File: src/rtl/fifo_pkg.sv
// Shared FIFO helpers: sizing function, pointer-width limits and flag compares.
// Kept generic so single-clock and future dual-clock FIFOs agree on flag semantics.
package fifo_pkg;

  localparam int FIFO_MAX_ADDR_BITS = 16;
  localparam int FIFO_PTR_MAX_W     = FIFO_MAX_ADDR_BITS + 1;

  typedef logic [FIFO_PTR_MAX_W-1:0] fifo_ptr_t;

  function automatic int clog2(input int unsigned value);
    int          result;
    int unsigned v;
    result = 0;
    v      = (value > 0) ? value - 1 : 0;
    while (v > 0) begin
      result++;
      v = v >> 1;
    end
    return result;
  endfunction

  // Pointers carry one wrap bit above the address; full means only that bit differs.
  function automatic logic ptrs_full(input fifo_ptr_t wr_ptr, input fifo_ptr_t rd_ptr,
                                     input int addr_bits);
    return (wr_ptr ^ rd_ptr) == (fifo_ptr_t'(1) << addr_bits);
  endfunction

  function automatic logic ptrs_empty(input fifo_ptr_t wr_ptr, input fifo_ptr_t rd_ptr);
    return wr_ptr == rd_ptr;
  endfunction

  function automatic logic level_ge(input int unsigned lvl, input int unsigned thresh);
    return lvl >= thresh;
  endfunction

  function automatic logic level_le(input int unsigned lvl, input int unsigned thresh);
    return lvl <= thresh;
  endfunction

endpackage

File: src/rtl/fifo_mem_1clk.sv
// Single-clock storage: one write port and one registered read port.
// The read register is reset so the FIFO output starts at zero; the array itself is not.
module fifo_mem_1clk #(
  parameter int DATA_WIDTH = 8,
  parameter int ADDR_BITS  = 4
) (
  input  logic                  clk,
  input  logic                  rst,
  input  logic                  we,
  input  logic [ADDR_BITS-1:0]  waddr,
  input  logic [DATA_WIDTH-1:0] wdata,
  input  logic                  re,
  input  logic [ADDR_BITS-1:0]  raddr,
  output logic [DATA_WIDTH-1:0] rdata
);

  logic [DATA_WIDTH-1:0] mem [0:(2**ADDR_BITS)-1];

  always_ff @(posedge clk) begin
    if (we) begin
      mem[waddr] <= wdata;
    end
  end

  always_ff @(posedge clk or posedge rst) begin
    if (rst) begin
      rdata <= '0;
    end else if (re) begin
      rdata <= mem[raddr];
    end
  end

endmodule

File: src/rtl/fifo_sync.sv
// Single-clock FIFO: pointer management, registered level/flags, overflow/underflow pulses.
// Define FIFO_SYNC_FWFT_EN for first-word-fall-through output; default is standard read.
module fifo_sync
  import fifo_pkg::*;
#(
  parameter int DATA_WIDTH    = 8,
  parameter int ADDR_BITS     = 4,
  parameter int AFULL_THRESH  = 12,
  parameter int AEMPTY_THRESH = 2
) (
  input  logic                  clk,
  input  logic                  rst,
  input  logic                  wr_en,
  input  logic [DATA_WIDTH-1:0] wr_data,
  input  logic                  rd_en,
  output logic [DATA_WIDTH-1:0] rd_data,
  output logic                  rd_valid,
  output logic                  full,
  output logic                  empty,
  output logic                  almost_full,
  output logic                  almost_empty,
  output logic [ADDR_BITS:0]    level,
  output logic                  overflow,
  output logic                  underflow
);

  localparam int PTR_W = ADDR_BITS + 1;
  localparam int DEPTH = 2 ** ADDR_BITS;

  logic [PTR_W-1:0]      wr_ptr, rd_ptr, wr_ptr_nxt, rd_ptr_nxt, level_nxt;
  logic                  full_nxt, empty_nxt, rd_valid_nxt;
  logic                  wr_acc, mem_re;
  logic [DATA_WIDTH-1:0] mem_rdata;

  fifo_mem_1clk #(
    .DATA_WIDTH (DATA_WIDTH),
    .ADDR_BITS  (ADDR_BITS)
  ) u_mem (
    .clk   (clk),
    .rst   (rst),
    .we    (wr_acc),
    .waddr (wr_ptr[ADDR_BITS-1:0]),
    .wdata (wr_data),
    .re    (mem_re),
    .raddr (rd_ptr[ADDR_BITS-1:0]),
    .rdata (mem_rdata)
  );

  assign wr_acc     = wr_en && !full;
  assign wr_ptr_nxt = wr_ptr + PTR_W'(wr_acc);

`ifdef FIFO_SYNC_FWFT_EN
  // Two-deep prefetch: memory read register (stage) feeds the output register.
  logic pop, load_out, stage_valid, stage_valid_nxt;

  always_comb begin
    pop             = rd_en && rd_valid;
    load_out        = stage_valid && (!rd_valid || pop);
    mem_re          = !ptrs_empty(fifo_ptr_t'(wr_ptr), fifo_ptr_t'(rd_ptr))
                      && (!stage_valid || load_out);
    rd_ptr_nxt      = rd_ptr + PTR_W'(mem_re);
    stage_valid_nxt = mem_re || (stage_valid && !load_out);
    rd_valid_nxt    = load_out || (rd_valid && !pop);
    level_nxt       = level + PTR_W'(wr_acc) - PTR_W'(pop);
    full_nxt        = (level_nxt == PTR_W'(DEPTH));
    empty_nxt       = !rd_valid_nxt;
  end

  always_ff @(posedge clk or posedge rst) begin
    if (rst) begin
      stage_valid <= 1'b0;
      rd_valid    <= 1'b0;
      rd_data     <= '0;
    end else begin
      stage_valid <= stage_valid_nxt;
      rd_valid    <= rd_valid_nxt;
      if (load_out) begin
        rd_data <= mem_rdata;
      end
    end
  end
`else
  always_comb begin
    mem_re       = rd_en && !empty;
    rd_ptr_nxt   = rd_ptr + PTR_W'(mem_re);
    rd_valid_nxt = mem_re;
    level_nxt    = wr_ptr_nxt - rd_ptr_nxt;
    full_nxt     = ptrs_full(fifo_ptr_t'(wr_ptr_nxt), fifo_ptr_t'(rd_ptr_nxt), ADDR_BITS);
    empty_nxt    = ptrs_empty(fifo_ptr_t'(wr_ptr_nxt), fifo_ptr_t'(rd_ptr_nxt));
  end

  assign rd_data = mem_rdata;

  always_ff @(posedge clk or posedge rst) begin
    if (rst) begin
      rd_valid <= 1'b0;
    end else begin
      rd_valid <= rd_valid_nxt;
    end
  end
`endif

  // In both modes empty reflects "nothing readable", so the reject pulses share one form.
  always_ff @(posedge clk or posedge rst) begin
    if (rst) begin
      wr_ptr       <= '0;
      rd_ptr       <= '0;
      level        <= '0;
      full         <= 1'b0;
      empty        <= 1'b1;
      almost_full  <= level_ge(0, AFULL_THRESH);
      almost_empty <= level_le(0, AEMPTY_THRESH);
      overflow     <= 1'b0;
      underflow    <= 1'b0;
    end else begin
      wr_ptr       <= wr_ptr_nxt;
      rd_ptr       <= rd_ptr_nxt;
      level        <= level_nxt;
      full         <= full_nxt;
      empty        <= empty_nxt;
      almost_full  <= level_ge(32'(level_nxt), AFULL_THRESH);
      almost_empty <= level_le(32'(level_nxt), AEMPTY_THRESH);
      overflow     <= wr_en && full;
      underflow    <= rd_en && empty;
    end
  end

endmodule

File: config.mk
export PLATFORM = ihp-sg13g2
export DESIGN_NAME = fifo_sync
export DESIGN_NICKNAME = d
export VERILOG_FILES = /design/src/rtl/fifo_pkg.sv /design/src/rtl/fifo_mem_1clk.sv /design/src/rtl/fifo_sync.sv
export SDC_FILE = /design/constraint.sdc
export NUM_CORES = 1
export LEC_CHECK = 0
export ABC_AREA = 1
export BUFFER_PORTS_ARGS = -buffer_cell sg13g2_buf_2
export CORE_ASPECT_RATIO = 1.5
export CORE_MARGIN = 25
export CORE_UTILIZATION = 43
export DETAILED_ROUTE_END_ITERATION = 6
export SETUP_SLACK_MARGIN = 0.2
export SYNTH_ARGS = -nofsm -noshare
export SYNTH_HDL_FRONTEND = slang
export SYNTH_SLANG_ARGS = --single-unit
File: constraint.sdc
create_clock -name clk -period 2.4 [get_ports clk]
set_input_delay 0.24 -clock clk [delete_from_list [all_inputs] [get_ports clk]]
set_output_delay 0.24 -clock clk [all_outputs]
set_load 0.01 [all_outputs]
==> results of run 1 <==
==> cell type report <==
| type | count | area share |
|---|---|---|
| Multi-Input combinational cell | 551 | 0.297 |
| Sequential cell | 158 | 0.475 |
| Inverter | 66 | 0.0227 |
| Clock inverter | 2 | 0.000668 |
| Clock buffer | 49 | 0.0923 |
| Tie cell | 128 | 0.0570 |
| Timing Repair Buffer | 118 | 0.0560 |
==> cell families (layout without fill, tap and decap cells) <==
group / Yosys count / after routing / synth area share
mux: 3 / 3 / 0.00405
other cells: 1 / 128 / 0.000540
xor+xnor: 8 / 8 / 0.00865
simple gates: 290 / 290 / 0.175
flops: 158 / 158 / 0.576
compound gates: 250 / 250 / 0.173
buf+inv: 125 / 235 / 0.0631
==> per-layer routing <==
layer / track usage / vias to the layer above / part of all wire
Metal2: 0.182 / 2804 / 0.55
Metal5: 0 / - / 0.0011
Metal4: 0.00376 / 4 / 0.049
Metal3: 0.101 / 177 / 0.40
Metal1: - / 3239 / -
==> per-stage QoR <==
stage / utilization / cells / total power [mW] / setup slack, ps
CTS: 0.537 / 1072 / 11.5 / 888
detailed placement: 0.487 / 1021 / 8.66 / 881
floorplan: - / 962 / 7.75 / 1210
global placement: 0.487 / 1021 / 8.59 / 880
finish: 0.537 / 1072 / 11.5 / 862
global route: 0.537 / 1072 / 12.2 / 721
==> state kept, by name, summed over array words and instances (netlist names) <==
name / flops
overflow: 1
almost_full: 1
u_mem.mem: 128
empty: 1
rd_valid: 1
full: 1
level: 5
wr_ptr: 5
almost_empty: 1
underflow: 1
rd_ptr: 5
u_mem.rdata: 8
==> tightest hold or removal path, cell delays in order <==
cell and delay, ps:
buf_2 70, nand2_1 40, inv_1 20
==> cells in the final DEF (no fill, tap or decap) <==
master    count
nor4_2        1
buf_8        33
buf_2        31
inv_4         1
and2_1        1
nor2_1        7
nand2b_1     32
nand3_1      54
inv_1        64
xor2_1        2
buf_1        87
dfrbpq_1    158
buf_16       16
nor2b_1       4
o21ai_1     174
nand2_1     177
nor2_2        3
a21oi_1      59
a21o_1       10
nor3_2        2
xnor2_1       6
nand3b_1      1
a22oi_1       7
nand2_2       8
tiehi       128
inv_2         3
mux2_1        3
==> power by group <==
group | internal (mW) | switching (mW) | total [mW]
Combinational | 1.11 | 1.77 | 2.88
Sequential | 5.29 | 0.469 | 5.76
Clock | 1.98 | 0.879 | 2.86
==> final timing paths <==
kind / from / to / slack [ps] / depth (start not counted)
setup / recovery: rd_ptr[0]$_DFF_PP0_ / u_mem.rdata[7]$_DFFE_PP0P_ / 860 / 10
hold / removal: wr_en / overflow$_DFF_PP0_ / 30 / 3
min in group asynchronous: rst / full$_DFF_PP0_ / 130 / 2
setup reg to reg: rd_ptr[0]$_DFF_PP0_ / u_mem.rdata[7]$_DFFE_PP0P_ / 860 / 10
hold reg to reg: u_mem.mem[1][4]$_DFFE_PP_ / u_mem.mem[1][4]$_DFFE_PP_ / 280 / 2
max in group asynchronous: rst / rd_valid$_DFF_PP0_ / 1680 / 4
==> impl_metrics.ini, run 1 <==
[die]
die_area_um2 = 51800
start_util = 0.442
tap_cells = 0
chipHeight_um = 266
core_um2 = 30400
io_pins = 32
die_x_um = 194
rows = 56

[sta]
finalCriticalPeriod_ps = 1540
slew-limit-headroom = 0.856
report.final.slew_viol_count = 0
period_share = 0.641
drv_fanout = 1
hold_violations = 0
skew_ps = 6.23
setup_viol = 0
max_slew.worst_pin.slew_ps = 360
rsz0062_at_grt = false
tns_ps = 0
fin_hold_ws_ps = 33.8
fmax_mhz = 650

[clock_tree]
cts_sinks = 158
cts_tree = done
clkLatencyLatePin_ps = 360
hold_buffers = 0
clock_path_buffers = 3
cts_root_buf = buf_8
htreeDepth = 5
cts_buffers = 49
cts_setup_buffers = 0
cts-resized-gates = 0
clkSlewWorstSetupHoldPaths_ps = 30

[layout]
syn_to_final_growth_pct = 21.4
ff_latch_area_um2 = 7740
fillers = 1736
final_area_um2 = 16300
drive_gt1_frac = 0.0914
fin_nets = 1084
antenna_cells = 0
multi_input_area_um2 = 4840

[synth]
yosysWarnings = 1
synth_top_cell_area_share = 0.576
synthCells = 835
synth.most_common_cell = nand2_1
synthTopCellsByCount = 177 x nand2_1, 174 x o21ai_1, 158 x dfrbpq_1, 62 x inv_1, 59 x a21oi_1
synthTopCellsByArea = dfrbpq_1 58%, o21ai_1 12%, nand2_1 9.6%
synthFlopType = dfrbpq_1
ys_types = 27
synth.avg_cell_area_um2 = 16.1
synth_seq_area_share = 0.576
netlist_area_um2 = 13400
synth.largest_area_cell = dfrbpq_1
synth_seq_cells = 158

[route]
drc = 0
antenna_left = 0
first_pass_iters = 5
viasPerCell = 5.81
num_vias = 6224
wl_metal2_mm = 14.5
post_drt_wl_per_cell_um = 24.6
dr_wl_metal4_mm = 1.30
routed_wl_mm = 26.3
wl_metal3_mm = 10.5
drt-initial-drc-count = 432

[placement]
dpl_cell_area_um2 = 14800
place_congestion = 0.466
portBuffers = 31
place_hpwl_mm = 19.9

[setup_path]
arrival_ps = 1780
required_ps = 2650
startpoint_type = register
crit_path_cell_trace = inv_4, buf_1, buf_1, buf_1, a21oi_1, o21ai_1, nand3_1, nand3_1, a21oi_1, a21o_1
crit_type = register to register
crit_path_end_kind = register
critPathMaxStageDelay_ps = 250
path_buf_inv = 4
critical_path.top_delay_family = buffers and inverters
crit_path_frequent_cell = buf_1
slowest_stage = dfrbpq_1
crit_fanout = 8

[job]
max_cap_viol_count = 0

[global_routing]
grt_pass1_vias = 6198
grt_max_degree = 17
grt_usage = 0.0699
grt_antenna_before_repair = 0
overflow = 0
grt_pass1_wl_mm = 41.5

[min_path]
worstHoldPathType = input pin to register

[power]
p_leak_nw = 967
ir_drop_v = 0.0228
power.density_nw_per_um2 = 705

[run_status]
violations = max-fanout violations
status = finished with violations
No activity file was read; power rests on OpenSTA's default activity.
==> run 2, diff against run 1 <==
==> constraint.sdc (replaced) <==
create_clock -name clk -period 1.3 [get_ports clk]
set_input_delay 0.13 -clock clk [delete_from_list [all_inputs] [get_ports clk]]
set_output_delay 0.13 -clock clk [all_outputs]
set_load 0.01 [all_outputs]
==> impl_metrics.ini, run 2 (synthesis gave the netlist of run 1 again) <==
[run_status]
status = finished with violations
violations = max-fanout violations

[global_routing]
grt_antenna_before_repair = 0
grt_max_degree = 17
grt_pass1_vias = 6228
grt_pass1_wl_mm = 42.1
grt_usage = 0.0713
overflow = 0

[setup_path]
crit_path_end_kind = register
required_ps = 1550
slowest_stage = dfrbpq_2
arrival_ps = 1500
crit_fanout = 6
crit_path_cell_trace = inv_4, nor3_2, nand3_1, xnor2_1, xnor2_1, nand3_1, nand2_2, nand2_1
critical_path.top_delay_family = simple AND/OR/NAND/NOR gates
critPathMaxStageDelay_ps = 240
path_buf_inv = 1
startpoint_type = register
crit_type = register to register

[route]
drt-initial-drc-count = 409
drc = 0
first_pass_iters = 4
routed_wl_mm = 28.5
viasPerCell = 5.60
antenna_left = 0
post_drt_wl_per_cell_um = 24.4
num_vias = 6527

[layout]
fin_nets = 1177
syn_to_final_growth_pct = 39.6
final_cell_mix = 174 x o21ai_1, 162 x nand2_1, 154 x dfrbpq_1
final_area_um2 = 18800
finalNonFillerCells = 1166
antenna_cells = 0
final_common_cell = o21ai_1
fillers = 1499
top_register = u_mem.mem
top_regs = u_mem.mem (128), u_mem.rdata (8)
drive_gt1_frac = 0.212
largest_reg_flops = 128

[die]
core_um2 = 30400
chipHeight_um = 266
rows = 56
die_x_um = 194
start_util = 0.442
io_pins = 32
tap_cells = 0
die_area_um2 = 51800

[clock_tree]
cts_buffers = 49
htreeDepth = 5
clkSlewWorstSetupHoldPaths_ps = 30
cts_sinks = 158
cts_root_buf = buf_8
cts_tree = done
clock_path_buffers = 3
clkLatencyLatePin_ps = 370

[placement]
dp_cells = 1057
place_ws_ps = -43.1
portBuffers = 31
place_congestion = 0.459
dpl_cell_area_um2 = 15300
place_hpwl_mm = 19.6

[sta]
drv_fanout = 1
rsz0062_at_grt = true
report.final.slew_viol_count = 0
fin_ws_ps = 50.4
period_share = 0.961
hold_violations = 0
slew-limit-headroom = 0.899
skew_ps = 8.95
max_slew.worst_pin.slew_ps = 254
setup_viol = 0
finalCriticalPeriod_ps = 1250
tns_ps = 0
fmax_mhz = 800

[power]
switching_share = 0.267
power.density_nw_per_um2 = 1270
comb_power_share = 0.334
ir_drop_v = 0.0200
p_int_mw = 17.5
seqPwrFrac = 0.444
power_switching_mw = 6.37
p_leak_nw = 888
clkPwrFrac = 0.222

[job]
max_cap_viol_count = 0

[min_path]
worstHoldPathType = input pin to register
## run 2: metal layers
layer / routed length [µm] / track usage
Metal5: 0 / 0
Metal4: 978 / 0
Metal3: 10900 / 0.101
Metal2: 16600 / 0.192
## run 2: worst min-delay path: stages
cell and delay, ps:
buf_2 60, inv_1 90, o21ai_1 90
## run 2: power groups by stage
stage | registers [mW] | clock network [mW] | logic, mW
after floorplan | 10.4 | 0 | 3.93
after global placement | 10.5 | 0 | 5.70
after detailed placement | 10.6 | 0 | 5.79
after CTS | 10.6 | 5.33 | 6.64
after global routing | 10.8 | 5.56 | 8.75
final | 10.6 | 5.30 | 7.96
## run 2: path summary, 6_finish.rpt
kind,from,to,slack [ps],cells past startpoint
max,rd_ptr[0]$_DFF_PP0_,almost_empty$_DFF_PP1_,50,8
min,wr_data[0],u_mem.mem[1][0]$_DFFE_PP_,30,3
max reg2reg,rd_ptr[0]$_DFF_PP0_,almost_empty$_DFF_PP1_,50,8
min reg2reg,u_mem.mem[13][5]$_DFFE_PP_,u_mem.mem[13][5]$_DFFE_PP_,280,2
max in group asynchronous,rst,u_mem.rdata[6]$_DFFE_PP0P_,850,3
min in group asynchronous,rst,rd_ptr[0]$_DFF_PP0_,120,2
## run 2: repair_timing
item,4_1_cts,5_1_grt
cloned,0,0
endpoints found under the setup margin,101,129
hold buffers,2,0
hold endpoints to repair,2,0
gates resized for setup,67,137
setup buffers,28,27
pin swaps,42,38
## run 2: metrics by stage
stage                util  hold slack [ps]  total power [mW]
finish              0.617             28.0              23.8
global route        0.617             7.62              25.1
CTS                 0.574             9.25              22.5
detailed placement  0.502              278              16.4
global placement    0.502              260              16.2
floorplan               -              213              14.3
## run 2: cell type report
cell class,count,area (µm²),share of cell area
clock buffer,50,1510,0.0806
multi-input combinational,551,4960,0.265
timing repair buffer,211,3210,0.171
tie,128,929,0.0495
clock inverter,2,10.9,0.000581
sequential,158,7750,0.413
inverter,66,381,0.0203
==> run 3, diff against run 2 <==
--- a/config.mk
+++ b/config.mk
@@ -10,6 +10,7 @@
 export CORE_ASPECT_RATIO = 1.5
 export CORE_MARGIN = 25
 export CORE_UTILIZATION = 43
+export CTS_BUF_LIST = sg13g2_buf_16
 export DETAILED_ROUTE_END_ITERATION = 6
 export SETUP_SLACK_MARGIN = 0.2
 export SYNTH_ARGS = -nofsm -noshare
==> impl_metrics.ini, run 3 (synthesis gave the netlist of run 1 again) <==
[job]
max_cap_viol_count = 0

[die]
start_util = 0.442
rows = 56
chipHeight_um = 266
io_pins = 32
tap_cells = 0
die_x_um = 194
die_area_um2 = 51800
core_um2 = 30400

[min_path]
min_to = u_mem.mem[1][0]$_DFFE_PP_
worstHoldPathType = input pin to register
hold_depth = 3
hold_path_startpoint = wr_data[0]

[route]
drt-initial-drc-count = 440
viasPerCell = 5.74
wl_metal2_mm = 16.6
antenna_left = 0
post_drt_wl_per_cell_um = 24.7
num_vias = 6704
dr_wl_metal4_mm = 1.38
drc = 0
first_pass_iters = 5
wl_metal3_mm = 10.8
routed_wl_mm = 28.8

[power]
ir_drop_v = 0.0297
power.density_nw_per_um2 = 1340
switching_share = 0.260
p_int_mw = 19.2
seqPwrFrac = 0.410
p_leak_nw = 868
power_switching_mw = 6.75
comb_power_share = 0.304
finalPower_mw = 25.9
clkPwrFrac = 0.286

[sta]
drv_fanout = 1
finalCriticalPeriod_ps = 1310
report.final.slew_viol_count = 0
fmax_mhz = 765
rsz0062_at_grt = true
hold_violations = 0
period_share = 1.01
fin_ws_ps = -7.01
skew_ps = 5.38
max_slew.worst_pin.slew_ps = 257
setup_viol = 1
fin_hold_ws_ps = 102
slew-limit-headroom = 0.897

[placement]
portBuffers = 31
dp_cells = 1057
place_hpwl_mm = 19.6
dpl_cell_area_um2 = 15300
place_congestion = 0.459

[clock_tree]
cts_root_buf = buf_16
htreeDepth = 5
cts_sinks = 158
clock_path_buffers = 3
clkSlewWorstSetupHoldPaths_ps = 20
clkLatencyLatePin_ps = 280
cts_tree = done
cts_buffers = 49

[layout]
top_register = u_mem.mem
drive_gt1_frac = 0.211
antenna_cells = 0
syn_to_final_growth_pct = 44.4
final_area_um2 = 19400
fin_nets = 1179
top_regs = u_mem.mem (128), u_mem.rdata (8)
final_cell_mix = 174 x o21ai_1, 158 x nand2_1, 154 x dfrbpq_1
finalNonFillerCells = 1168
final_common_cell = o21ai_1
largest_reg_flops = 128

[setup_path]
critPathMaxStageDelay_ps = 190
startpoint_type = register
reg2reg_depth = 11
crit_type = register to register
slowest_stage = dfrbpq_2
crit_fanout = 4
worstReg2RegEnd = almost_full$_DFF_PP0_
crit_path_end_kind = register
r2r_slack_ps = -7
arrival_ps = 1470
critical_path.top_delay_family = simple AND/OR/NAND/NOR gates
crit_path_cell_trace = buf_1, nor2_2, nand3_1, nand2_1, nor2_1, o21ai_1, buf_1, xor2_1, buf_1, nand2_1, nand2_1
path_buf_inv = 3
r2r_start = full$_DFF_PP0_
required_ps = 1470

[global_routing]
grt_pass1_vias = 6268
grt_usage = 0.0722
grt_max_degree = 17
grt_antenna_before_repair = 0
overflow = 0
grt_pass1_wl_mm = 42.7

[run_status]
violations = max-fanout violations, negative setup slack
status = finished with violations
run 3: area by class of cell:
class                      count  area, µm²
inverter                      66        390
timing repair buffer         213       3080
sequential                   158       7750
fill                        1425      11000
clock buffer                  49       2220
clock inverter                 3       16.3
multi-input combinational    551       5000
tie                          128        929
run 3: stage by stage:
step	TNS (ps)	worst slack (ps)	util
after global placement	-8.14	-7.37	0.502
after CTS	0	52.8	0.603
after global routing	-861	-106	0.638
final	-7.01	-7.01	0.638
after floorplan	0	137	-
after detailed placement	-78.2	-43.1	0.502
run 3: routing by layer:
layer,share of wire,global-route usage,vias to the layer above
Metal2,0.58,0.198,3054
Metal4,0.048,0,4
Metal1,-,-,3438
Metal3,0.38,0.100,208
Metal5,0.0010,0,-
run 3: power by group through the flow:
stage	Sequential (mW)	Combinational [mW]	Clock, mW
after floorplan	10.4	3.93	0
after global placement	10.5	5.70	0
after detailed placement	10.6	5.79	0
after CTS	10.6	6.83	7.45
after global routing	10.8	8.66	7.66
final	10.6	7.87	7.40
run 3: worst max-delay path by stage:
stage | startpoint | end | slack (ps) | cells after the start
5_1_grt | full$_DFF_PP0_ | level[4]$_DFF_PP0_ | -110 | 12
4_1_cts | full$_DFF_PP0_ | almost_empty$_DFF_PP1_ | 50 | 10
3_3_place_gp | rd_ptr[0]$_DFF_PP0_ | u_mem.rdata[5]$_DFFE_PP0P_ | -7 | 8
3_5_place_dp | rd_ptr[0]$_DFF_PP0_ | u_mem.rdata[4]$_DFFE_PP0P_ | -40 | 8
2_1_floorplan | full$_DFF_PP0_ | almost_empty$_DFF_PP1_ | 140 | 9
6_report | full$_DFF_PP0_ | almost_full$_DFF_PP0_ | -7 | 11
run 3: timing repair:
| action | CTS | global route |
|---|---|---|
| setup endpoints to repair | 104 | 127 |
| gates resized for setup | 76 | 115 |
| setup buffers | 37 | 20 |
| hold buffers | 2 | 0 |
| pin swaps | 41 | 37 |
| hold endpoints to repair | 2 | 0 |
run 3: worst reg2reg max path: stages, from the launching register on:
cell and delay, ps:
dfrbpq_2 190, buf_1 80, nor2_2 80, nand3_1 140, nand2_1 90, nor2_1 60
o21ai_1 120, buf_1 110, xor2_1 120, buf_1 100, nand2_1 50, nand2_1 40
